**config.mk**
```make
export PLATFORM = ihp-sg13g2
export DESIGN_NAME = aes_mixw
export DESIGN_NICKNAME = d
export VERILOG_FILES = /design/src/rtl/aes_mixw.sv
export SDC_FILE = /design/constraint.sdc
export NUM_CORES = 1
export LEC_CHECK = 0
export BUFFER_PORTS_ARGS = -buffer_cell sg13g2_buf_2
export CELL_PAD_IN_SITES_DETAIL_PLACEMENT = 1
export CELL_PAD_IN_SITES_GLOBAL_PLACEMENT = 1
export CORE_ASPECT_RATIO = 1.2
export CORE_UTILIZATION = 45
export DETAILED_ROUTE_END_ITERATION = 10
export GPL_TIMING_DRIVEN = 1
export HOLD_SLACK_MARGIN = 0.06
export PLACE_DENSITY = 0.88
export REMOVE_ABC_BUFFERS = 1
export SETUP_SLACK_MARGIN = 0.05
export SLEW_MARGIN = 20
export SYNTH_ARGS = -nofsm -noshare
export SYNTH_HDL_FRONTEND = slang
export SYNTH_SLANG_ARGS = --single-unit
```
**constraint.sdc**
```tcl
create_clock -name clk_i -period 2.65 [get_ports clk_i]
set_input_delay 0.265 -clock clk_i [delete_from_list [all_inputs] [get_ports clk_i]]
set_output_delay 0.265 -clock clk_i [all_outputs]
set_load 0.005 [all_outputs]
```
**src/rtl/aes_mixw.sv**
```systemverilog
// AES MixColumns / InvMixColumns on one state column.
// Combinational outputs plus a registered copy of each.
module aes_mixw (
    input  logic        clk_i,
    input  logic        rst_i,
    input  logic [31:0] w_i,
    output logic [31:0] mixw_o,
    output logic [31:0] imixw_o,
    output logic [31:0] mixw_q_o,
    output logic [31:0] imixw_q_o
);

    function automatic logic [7:0] xt(
        input logic [7:0] a
    );
        return {a[6:0], 1'b0}
             ^ (a[7] ? 8'h1b : 8'h00);
    endfunction

    function automatic logic [7:0] mul3(
        input logic [7:0] a
    );
        return xt(a) ^ a;
    endfunction

    function automatic logic [7:0] mul9(
        input logic [7:0] a
    );
        return xt(xt(xt(a))) ^ a;
    endfunction

    function automatic logic [7:0] mul11(
        input logic [7:0] a
    );
        logic [7:0] x2;
        x2 = xt(a);
        return xt(xt(x2)) ^ x2 ^ a;
    endfunction

    function automatic logic [7:0] mul13(
        input logic [7:0] a
    );
        logic [7:0] x4;
        x4 = xt(xt(a));
        return xt(x4) ^ x4 ^ a;
    endfunction

    function automatic logic [7:0] mul14(
        input logic [7:0] a
    );
        logic [7:0] x2;
        logic [7:0] x4;
        x2 = xt(a);
        x4 = xt(x2);
        return xt(x4) ^ x4 ^ x2;
    endfunction

    // Each output row is the row-0 equation rotated by its index.
    for (genvar k = 0; k < 4; k++) begin : g_row
        localparam int K1 = (k + 1) % 4;
        localparam int K2 = (k + 2) % 4;
        localparam int K3 = (k + 3) % 4;

        logic [7:0] b0;
        logic [7:0] b1;
        logic [7:0] b2;
        logic [7:0] b3;

        assign b0 = w_i[8*k  +: 8];
        assign b1 = w_i[8*K1 +: 8];
        assign b2 = w_i[8*K2 +: 8];
        assign b3 = w_i[8*K3 +: 8];

        assign mixw_o[8*k +: 8] =
            xt(b0) ^ mul3(b1) ^ b2 ^ b3;

        assign imixw_o[8*k +: 8] =
            mul14(b0) ^ mul11(b1)
          ^ mul13(b2) ^ mul9(b3);
    end

    always_ff @(posedge clk_i) begin
        if (rst_i) begin
            mixw_q_o  <= 32'h0;
            imixw_q_o <= 32'h0;
        end else begin
            mixw_q_o  <= mixw_o;
            imixw_q_o <= imixw_o;
        end
    end

endmodule

```
=== Word-level counts from Yosys, hierarchy flattened ===
Cells that the tools add are included.

* Flip-flop bits (word level): 64

* Bitwise gates (word level): 64
* Muxes and demuxes: 12

{| class="wikitable"
|+ Operator list
! kind !! count
|-
| XOR 8 bit || 58
|-
| two-way mux 5 bit || 12
|-
| XOR 8 x 5 -> 8 bit || 6
|}

=== Logic depth before layout (Yosys ltp) ===
Gate-level depths: netlist of the first run.

* Depth in word-level cells: 11
* Gate-level depth with buffers: 7

=== Least setup slack after synthesis of the first run ===
Ideal clock, no wire load.

* Kind: input port to output port
* From: input port w_i[15]
* To: output port imixw_o[28]
* Path buffers: 1
* Arrival time: 1277 ps
* Stages: 7
* Slack: 1108 ps
* Cell sequence: buf_2 -> xnor2_1 -> xnor2_1 -> xnor2_1 -> xnor2_1 -> xnor2_1 -> xnor2_1

* Word-level cells in the longest chain between the ends: 7

{| class="wikitable"
|+ RTL lines
! item !! line !! RTL
|-
| start: declaration || 6 || <nowiki>input logic [31:0] w_i,</nowiki>
|-
| two-way mux 5 bit || 17 || <nowiki>^ (a[7] ? 8'h1b : 8'h00);</nowiki>
|-
| XOR 8 bit || 17 ||
|-
| XOR 8 x 5 -> 8 bit || 17 ||
|-
| XOR 8 bit (2 in series) || 45 || <nowiki>return xt(x4) ^ x4 ^ a;</nowiki>
|-
| XOR 8 bit (2 in series) || 79 || <nowiki>^ mul13(b2) ^ mul9(b3);</nowiki>
|-
| end: declaration || 8 || <nowiki>output logic [31:0] imixw_o,</nowiki>
|}

No other way between the ends.

=== Worst setup path in the final report of the first run ===
* From: input port w_i[13]
* To: output port imixw_o[25]

* Word-level cells in the longest chain between the ends: 8

{| class="wikitable"
|+ RTL lines
! item !! line
|-
| XOR 8 bit || 17
|-
| XOR 8 x 5 -> 8 bit || 17
|-
| two-way mux 5 bit || 17
|-
| XOR 8 bit || 17
|-
| XOR 8 bit (2 in series) || 45
|-
| XOR 8 bit (2 in series) || 79
|}

No other way between the ends.

==> results of run 1 <==
## cell usage in the layout, fill, tap and decap left out, drive strengths merged
cell,count
xnor2,226
inv,4
nor2,5
nor2b,60
xor2,32
mux2,1
tiehi,64
buf,189
dfrbpq,64
## worst paths after layout
path                  startpoint             to  cells after the start  slack [ns]
worst max-delay path     w_i[13]    imixw_o[25]                      7        0.55
worst min-delay path       rst_i  imixw_q_o[11]                      2        0.19
## sequential cells by signal, indices dropped and copies added, names as in the netlist
name and count:
imixw_q_o 32, mixw_q_o 32
## per-stage QoR
step | worst slack (ns) | util, % | hold slack [ns] | total power, mW | area [um^2]
6_report | 0.547 | 59.3 | 0.188 | 4.72 | 10300
5_1_grt | 0.397 | 59.3 | 0.196 | 4.97 | 10300
4_1_cts | 0.547 | 59.3 | 0.199 | 4.78 | 10300
3_5_place_dp | 0.567 | 54.9 | 0.487 | 3.51 | 9510
3_3_place_gp | 0.631 | 54.9 | 0.487 | 3.47 | 9510
2_1_floorplan | 1.24 | - | 0.318 | 2.66 | 7970
## kinds of logic (layout without fill, tap and decap cells)
family	Yosys count	count (layout)	share of synthesized area, %
mux	1	1	0.229
buf+inv	34	193	5.48
other cells	1	64	0.0916
flops	64	64	39.6
xor+xnor	258	258	47.3
simple gates	65	65	7.33
## power by group through the flow
stage,Sequential [mW],Combinational [mW],Clock [mW]
finish,1.71,1.77,1.25
global route,1.72,1.94,1.31
CTS,1.71,1.81,1.27
global placement,1.71,1.76,0
floorplan,1.73,0.930,0
detailed placement,1.72,1.79,0
## area by class of cell
cell class	count	area, um^2
multi-input combinational	324	4340
clock buffer	17	749
sequential	64	3140
inverter	4	21.8
fill	1132	7050
timing repair buffer	172	1540
tie	64	464
## per-layer routing
metal   vias up  track usage (%)  part of all wire, %
Metal5        -                0                    0
Metal4        0           0.0783                 0.75
Metal3       23             13.1                   39
Metal2     1463             25.5                   61
Metal1     1691                -                    -
## critical path, stage by stage
cell and delay, ns:
buf_2 0.12, xnor2_1 0.38, xnor2_1 0.37, xnor2_1 0.30
xnor2_1 0.15, xnor2_1 0.13, buf_2 0.11
==> summary.txt, run 1 <==
Clock network
  – CTS tree: done
  – # H-tree levels: 4
  – Clk sinks: 64
  – Post-CTS Hold Fix Bufs: 0
  – Clock Root Buffer: buf_8
  – Reg clk slew, reported paths: 0.03 ns
  – Post-CTS Resized: 0
  – CTS Buffer Depth: 2
  – TritonCTS Buffers: 17
  – Post-CTS setup buffers: 0

Setup path
  – Critical Path AT: 1.84 ns
  – Startpoint Class: primary input
  – WS Path Type: primary input to primary output
  – Worst-path fanout max: 6
  – Crit. End Element: primary output
  – Critical path required time: 2.38 ns

Logic synthesis
  – Top-count cell post-synth: xnor2_1
  – Post-Syn Instances: 423
  – Ys flop type: dfrbpq_1
  – Seq/Total Area, Yosys: 39.6%
  – Synth Register Bits: 64
  – Share of the synthesized area in the top cell type: 41.4%
  – Yosys top cell by area: xnor2_1
  – Synth cell types: 13
  – Avg Cell Area, Syn: 18.7 um^2
  – Top post-synthesis cells by area: xnor2_1 (41%), dfrbpq_1 (40%), nor2b_1 (6.9%)
  – Synth warn: 1
  – Mapped cell area: 7920 um^2
  – Commonest cells post-synth: xnor2_1 (226), dfrbpq_1 (64), nor2b_1 (60)

Pwr
  – Power share of the clock group: 26.4%
  – Power per cell area: 460 nW/um^2
  – Comb pwr share: 37.4%
  – Sw power: 1.20 mW
  – Int Pwr: 3.52 mW
  – Leakage: 448 nW
  – Fraction of power spent switching nets: 25.5%
  – Seq pwr share: 36.2%
  – Max IR drop VDD: 5.89 mV

Hold path
  – Min-Delay Path Class: primary input to flop

GRT
  – GRT overflow: 0
  – First-pass GRT wire length: 28400 um
  – Overall Global Routing Usage: 9.38%
  – Pin count of the biggest net entering global routing: 17
  – Initial antenna violation count: 0
  – Vias in the first global route: 3593

Timing
  – Setup TNS: 0 ns
  – Count of pins over their slew limit: 0
  – RSZ-0062 raised after global routing: no
  – Relative slew slack: 81.5%
  – Final setup fails: 0
  – Period utilisation layout: 79.3%
  – Final Critical Period: 2.10 ns
  – Worst-Margin Slew: 0.464 ns
  – FMAX: 476 MHz
  – Final Hold Viols: 0
  – Max-fanout violation count: 1

Finish
  – Share of cells above drive strength 1: 27.6%
  – Antenna diodes: 0
  – Fin cells: 645
  – Fin nets: 681
  – Area grow syn2layout: 29.5%

Floorplanning
  – Chip Height: 180 um
  – Die Area: 28100 um^2
  – IO Pins: 162
  – Cell Rows: 38
  – Core area: 17300 um^2
  – Initial Util: 45.8%
  – Die span in x: 156 um
  – Tap Cells: 0

Place
  – I/O Buffers: 161
  – Placer congestion estimate: 0.545
  – Cells after DPL: 628
  – Hpwl dp: 15600 um

Routing
  – Routed length on Metal2: 11600 um
  – WL Metal3: 7390 um
  – Vias per std cell: 4.93
  – ANT nets after route: 0
  – Metal4 wire len: 144 um
  – Pre-antenna DRT Iters: 4
  – WL per Instance: 29.7 um
  – Drt total wl: 19100 um
  – Residual DRC: 0
  – Vias: 3177
  – Iter 0 DRT Violations: 161

Run status
  – Violated checks: fanout limit
  – Status: finished with violations

Flow run
  – Maxcap violations: 0
No activity file was read; power rests on OpenSTA's default activity.
==> inputs of run 2 (changes only) <==
--- a/config.mk
+++ b/config.mk
@@ -9,11 +9,11 @@
 export CELL_PAD_IN_SITES_DETAIL_PLACEMENT = 1
 export CELL_PAD_IN_SITES_GLOBAL_PLACEMENT = 1
 export CORE_ASPECT_RATIO = 1.2
-export CORE_UTILIZATION = 45
+export CORE_UTILIZATION = 42
 export DETAILED_ROUTE_END_ITERATION = 10
 export GPL_TIMING_DRIVEN = 1
 export HOLD_SLACK_MARGIN = 0.06
-export PLACE_DENSITY = 0.88
+export PLACE_DENSITY = 0.83
 export REMOVE_ABC_BUFFERS = 1
 export SETUP_SLACK_MARGIN = 0.05
 export SLEW_MARGIN = 20
==> constraint.sdc (replaced) <==
create_clock -name clk_i -period 2.13 [get_ports clk_i]
set_input_delay 0.213 -clock clk_i [delete_from_list [all_inputs] [get_ports clk_i]]
set_output_delay 0.213 -clock clk_i [all_outputs]
set_load 0.005 [all_outputs]
==> run 2 against run 1 <==
Non-clock buffer count up 5. Critical path depth up 1. Wire length about the same. Sequential cell count unchanged. Sequential power up 25%. Critical path type unchanged. The flow still finishes with violations (fanout limit). Utilization down 3.3 points. Final cell count up 0.78%. Worst hold slack worse by 0.080 ns. First-iteration DRC count down 18%. Combinational power up 24%. Cell area up 0.35%. Highest routed layer unchanged.
==> summary.txt, run 2 (synthesized netlist as in run 1, its figures left out) <==
Clock network
  – Clk sinks: 64 (unchanged)
  – Post-CTS Hold Fix Bufs: 0 (unchanged)
  – CTS tree: done
  – Reg clk slew, reported paths: 0.03 ns (about the same)
  – Clock Root Buffer: buf_8
  – TritonCTS Buffers: 17 (unchanged)
  – Post-CTS setup buffers: 0 (unchanged)
  – # H-tree levels: 4 (unchanged)
  – Post-CTS Resized: 0 (unchanged)
  – CTS Buffer Depth: 2 (unchanged)

Floorplanning
  – Core area: 18400 um^2 (+6.3%)
  – Initial Util: 43.0% (-2.7 points)
  – Die span in x: 160 um (+2.7%)
  – Tap Cells: 0 (unchanged)
  – Die Area: 29700 um^2 (+5.6%)
  – IO Pins: 162 (unchanged)
  – Cell Rows: 39 (+2.6%)
  – Chip Height: 185 um (+2.8%)

Finish
  – Antenna diodes: 0 (unchanged)
  – Commonest cells after routing, fill and taps aside: xnor2_1 (226), buf_2 (161), dfrbpq_1 (64), tiehi (64), nor2b_1 (60)
  – Commonest non-fill, non-tap cell in the layout: xnor2_1
  – Largest registers: imixw_q_o (32), mixw_q_o (32)
  – Finished Core Util: 55.9% (-3.3 points)
  – Fin cells: 650 (+0.78%)
  – Fin nets: 686 (+0.73%)
  – Share of cells above drive strength 1: 27.4% (-0.21 points)
  – Area grow syn2layout: 29.9%

Setup path
  – CP bufs+invs: 2 (unchanged)
  – CP Cell Sequence: buf_2 > xnor2_1 > xnor2_1 > xnor2_1 > xnor2_1 > xnor2_1 > xnor2_1 > buf_2
  – CP max stage delay: 0.28 ns (-0.10 ns)
  – Startpoint Class: primary input
  – Crit. End Element: primary output
  – Most used cell along the critical path: xnor2_1
  – Critical Path AT: 1.60 ns (-0.24 ns)
  – WS Path Type: primary input to primary output
  – Delay-heaviest family, CP: XOR/XNOR gates
  – Worst-path fanout max: 8 (+2)
  – CP max stage cell: xnor2_1
  – Critical path required time: 1.92 ns (-0.46 ns)

Pwr
  – Leakage: 518 nW (+15%)
  – Max IR drop VDD: 6.77 mV (+15%)
  – Power per cell area: 570 nW/um^2 (+24%)

Timing
  – RSZ-0062 raised after global routing: no
  – Count of pins over their slew limit: 0 (unchanged)
  – Final setup fails: 0 (unchanged)
  – Max-fanout violation count: 1 (unchanged)
  – Period utilisation layout: 85.1%
  – FMAX: 552 MHz
  – Relative slew slack: 85.3% (+3.9 points)
  – Min Hold Slack: 0.108 ns (-0.0802 ns)
  – Final Critical Period: 1.81 ns
  – Worst-Margin Slew: 0.368 ns (-0.0967 ns)
  – Setup TNS: 0 ns (unchanged)
  – Final Hold Viols: 0 (unchanged)

Place
  – Placer congestion estimate: 0.521 (-4.4%)
  – Hpwl dp: 16100 um (+2.9%)
  – I/O Buffers: 161 (unchanged)
  – Cells after DPL: 633 (+0.80%)

Routing
  – Pre-antenna DRT Iters: 4 (unchanged)
  – Metal4 wire len: 278 um (+93%)
  – Vias: 3202 (+0.79%)
  – Residual DRC: 0 (unchanged)
  – WL per Instance: 29.4 um (-0.82%)
  – WL Metal3: 7460 um (+0.92%)
  – Iter 0 DRT Violations: 132 (-18%)
  – ANT nets after route: 0 (unchanged)
  – Routed length on Metal2: 11400 um (-1.8%)
  – Vias per std cell: 4.93 (about the same)
  – Drt total wl: 19100 um (about the same)

Run status
  – Violated checks: fanout limit
  – Status: finished with violations

GRT
  – Pin count of the biggest net entering global routing: 17 (unchanged)
  – Overall Global Routing Usage: 8.80% (-0.58 points)
  – Initial antenna violation count: 0 (unchanged)
  – Vias in the first global route: 3573 (-0.56%)
  – GRT overflow: 0 (unchanged)
  – First-pass GRT wire length: 28000 um (-1.4%)

Flow run
  – Maxcap violations: 0 (unchanged)

Hold path
  – Hold EP: imixw_q_o[26]
  – Hold Path Stages: 2 (unchanged)
  – Min-Delay Path Class: primary input to flop
  – Min-delay src: rst_i
run 2: changes by cell type in the layout (fill, tap and decap cells not counted), sizes merged:
| cell | before | now |
|---|---|---|
| buf | 189 | 194 |
run 2: power breakdown:
group	switching, mW	internal (mW)
sequential	0.0517	2.07
combinational	1.01	1.18
clock	0.427	1.12
total	1.49	4.38
run 2: per-stage QoR:
| step | worst slack [ns] | total power [mW] | area, um^2 |
|---|---|---|---|
| 6_report | 0.318 | 5.87 | 10300 |
| 5_1_grt | 0.169 | 6.18 | 10300 |
| 4_1_cts | 0.295 | 5.96 | 10300 |
| 3_5_place_dp | 0.338 | 4.37 | 9540 |
| 3_3_place_gp | 0.398 | 4.33 | 9540 |
| 2_1_floorplan | 0.804 | 3.30 | 7970 |
run 2: worst max path at each step:
| stage | from | slack (ns) | end | cells after the start |
|---|---|---|---|---|
| after floorplan | w_i[14] | 0.80 | imixw_q_o[20] | 6 |
| after global placement | w_i[15] | 0.40 | imixw_o[28] | 8 |
| after detailed placement | w_i[29] | 0.34 | imixw_o[17] | 7 |
| after CTS | w_i[15] | 0.30 | imixw_o[28] | 8 |
| after global routing | w_i[15] | 0.17 | imixw_o[28] | 8 |
| final | w_i[15] | 0.32 | imixw_o[28] | 8 |
run 2: metal layers:
metal	GRT usage (%)	part of all wire [%]	vias to the layer above
Metal1	-	-	1695
Metal2	24.5	60	1469
Metal3	12.2	39	38
Metal4	0.109	1.5	0
Metal5	0	0	-
run 2: final cells by class:
cell class	count	area [um^2]
tie	64	464
multi-input combinational	324	4340
sequential	64	3140
clock buffer	17	749
inverter	4	21.8
timing repair buffer	177	1580
fill	1218	8110
==> inputs of run 3 (changes only) <==
==> constraint.sdc (replaced) <==
create_clock -name clk_i -period 2.13 [get_ports clk_i]
set_input_delay 0.5325 -clock clk_i [delete_from_list [all_inputs] [get_ports clk_i]]
set_output_delay 0.5325 -clock clk_i [all_outputs]
set_load 0.005 [all_outputs]
==> run 3 against run 2 <==
Utilization up 13 points. Worst hold slack improved by 0.29 ns. Die area unchanged. Cell area rose by 23%. Clock power about the same. Sequential cell count did not move. Non-clock buffer count up 202. Highest routed layer unchanged. Power increased by 16%. Critical path depth is 1 higher. The run ends with fanout limit, setup timing unresolved.
==> summary.txt, run 3 (synthesized netlist as in run 1, its figures left out) <==
Finish
  – Antenna diodes: 0 (unchanged)
  – Commonest cells after routing, fill and taps aside: xnor2_1 (226), buf_2 (182), buf_1 (163), dfrbpq_1 (64), tiehi (64)
  – Fin area: 12600 um^2 (+23%)
  – Area grow syn2layout: 59.4%
  – Commonest non-fill, non-tap cell in the layout: xnor2_1
  – Share of cells above drive strength 1: 27.6% (+0.20 points)
  – Largest registers: imixw_q_o (32), mixw_q_o (32)
  – Fin nets: 888 (+29%)

Clock network
  – Reg clk slew, reported paths: 0.03 ns (about the same)
  – Post-CTS Hold Fix Bufs: 0 (unchanged)
  – Clk sinks: 64 (unchanged)
  – TritonCTS Buffers: 17 (unchanged)
  – Clock Root Buffer: buf_8
  – CTS tree: done
  – CTS Buffer Depth: 2 (unchanged)
  – # H-tree levels: 4 (unchanged)

Setup path
  – Critical path required time: 1.60 ns (-0.32 ns)
  – CP max stage cell: xnor2_1
  – Worst-path fanout max: 4 (-4)
  – Startpoint Class: primary input
  – CP Cell Sequence: buf_16 > xnor2_1 > buf_2 > xor2_1 > xnor2_1 > buf_2 > xnor2_1 > xnor2_1 > buf_2
  – WS Path Type: primary input to primary output
  – Crit. End Element: primary output
  – Most used cell along the critical path: xnor2_1
  – Critical Path AT: 1.79 ns (+0.19 ns)
  – CP max stage delay: 0.19 ns (-0.09 ns)

Floorplanning
  – Die span in x: 160 um (unchanged)
  – Initial Util: 43.0% (unchanged)
  – Chip Height: 185 um (unchanged)
  – Cell Rows: 39 (unchanged)
  – Tap Cells: 0 (unchanged)
  – Die Area: 29700 um^2 (unchanged)
  – Core area: 18400 um^2 (unchanged)
  – IO Pins: 162 (unchanged)

Pwr
  – Tot Pwr: 6.80 mW (+16%)
  – Sw power: 1.95 mW (+31%)
  – Seq pwr share: 31.4% (-4.8 points)
  – Power per cell area: 539 nW/um^2 (-5.5%)
  – Power share of the clock group: 23.1% (-3.3 points)
  – Max IR drop VDD: 11.0 mV (+63%)
  – Int Pwr: 4.85 mW (+11%)
  – Leakage: 375 nW (-28%)
  – Fraction of power spent switching nets: 28.6% (+3.3 points)
  – Comb pwr share: 45.5% (+8.1 points)

GRT
  – Vias in the first global route: 4318 (+21%)
  – First-pass GRT wire length: 35500 um (+27%)
  – Initial antenna violation count: 0 (unchanged)
  – GRT overflow: 0 (unchanged)
  – Overall Global Routing Usage: 11.2% (+2.4 points)
  – Pin count of the biggest net entering global routing: 17 (unchanged)

Routing
  – Pre-antenna DRT Iters: 4 (unchanged)
  – Metal4 wire len: 1630 um (+490%)
  – Residual DRC: 0 (unchanged)
  – Routed length on Metal2: 16900 um (+48%)
  – WL per Instance: 34.2 um (+16%)
  – ANT nets after route: 0 (unchanged)
  – Iter 0 DRT Violations: 354 (+170%)
  – Vias per std cell: 5.32 (+8.0%)
  – WL Metal3: 10600 um (+42%)
  – Vias: 4534 (+42%)
  – Drt total wl: 29100 um (+52%)

Timing
  – Final Hold Viols: 0 (unchanged)
  – Max-fanout violation count: 1 (unchanged)
  – Min Hold Slack: 0.398 ns (+0.291 ns)
  – Final setup fails: 31 (+31)
  – Period utilisation layout: 109% (+24 points)
  – Relative slew slack: 88.5% (+3.1 points)
  – Worst-Margin Slew: 0.289 ns (-0.0786 ns)
  – Final Critical Period: 2.32 ns (+0.509 ns)
  – Final setup margin: -0.191 ns (-0.509 ns)
  – FMAX: 431 MHz (-22%)
  – Count of pins over their slew limit: 0 (unchanged)
  – RSZ-0062 raised after global routing: yes

Place
  – Hpwl dp: 16900 um (+5.3%)
  – DP Area: 10200 um^2 (+7.0%)
  – Placer congestion estimate: 0.527 (+1.2%)
  – I/O Buffers: 161 (unchanged)

Flow run
  – Maxcap violations: 0 (unchanged)

Hold path
  – Min-Delay Path Class: primary input to flop

Run status
  – Status: finished with violations
  – Violated checks: fanout limit, setup timing
run 3: cell types whose count changed in the layout (fill, tap and decap cells not counted), moves of 4 or more:
cell	change
buf_16	+14
buf_2	+21
buf_8	+16
buf_4	+4
buf_1	+147
run 3: power by group through the flow:
stage | logic (mW) | clock network, mW | registers (mW)
after floorplan | 1.16 | 0 | 2.15
after global placement | 2.29 | 0 | 2.13
after detailed placement | 2.33 | 0 | 2.14
after CTS | 2.60 | 1.58 | 2.12
after global routing | 3.32 | 1.65 | 2.15
final | 3.10 | 1.57 | 2.13
run 3: stage by stage:
stage               setup TNS [ns]  setup slack [ns]  instances  utilization [%]
global placement            -0.210           -0.0534        719             55.5
finish                       -2.65            -0.191        852             68.6
CTS                              0            0.0346        793             63.3
detailed placement          -0.570           -0.0853        719             55.5
global route                 -5.19            -0.240        852             68.6
floorplan                        0             0.181        456                -
run 3: per-layer routing:
| layer | track usage [%] | share of wire [%] | up-vias |
|---|---|---|---|
| Metal2 | 32.6 | 58 | 2250 |
| Metal1 | - | - | 2110 |
| Metal3 | 14.4 | 36 | 174 |
| Metal5 | 0 | 0 | - |
| Metal4 | 0.187 | 5.6 | 0 |
run 3: repair_timing:
item                       CTS  global route
resized for setup           32            61
setup endpoints to repair   32            44
pin swaps                   55           101
setup buffers               57            80
run 3: worst paths after layout:
kind                     from       endpoint  slack [ns]  depth (start not counted)
worst max-delay path  w_i[22]     imixw_o[4]       -0.19                          9
worst min-delay path    rst_i  imixw_q_o[10]        0.40                          2
run 3: area by class of cell:
type / instances / area, um^2
clock buffer: 17 / 749
fill: 1203 / 5770
inverter: 4 / 23.6
multi-input combinational: 324 / 4350
sequential: 64 / 3140
tie: 64 / 464
timing repair buffer: 379 / 3900
run 3: critical path: cells and delay by family:
| kind | cells | cell delay [ns] |
|---|---|---|
| buffers and inverters | 4 | 0.46 |
| xor gates and xnor gates | 5 | 0.79 |
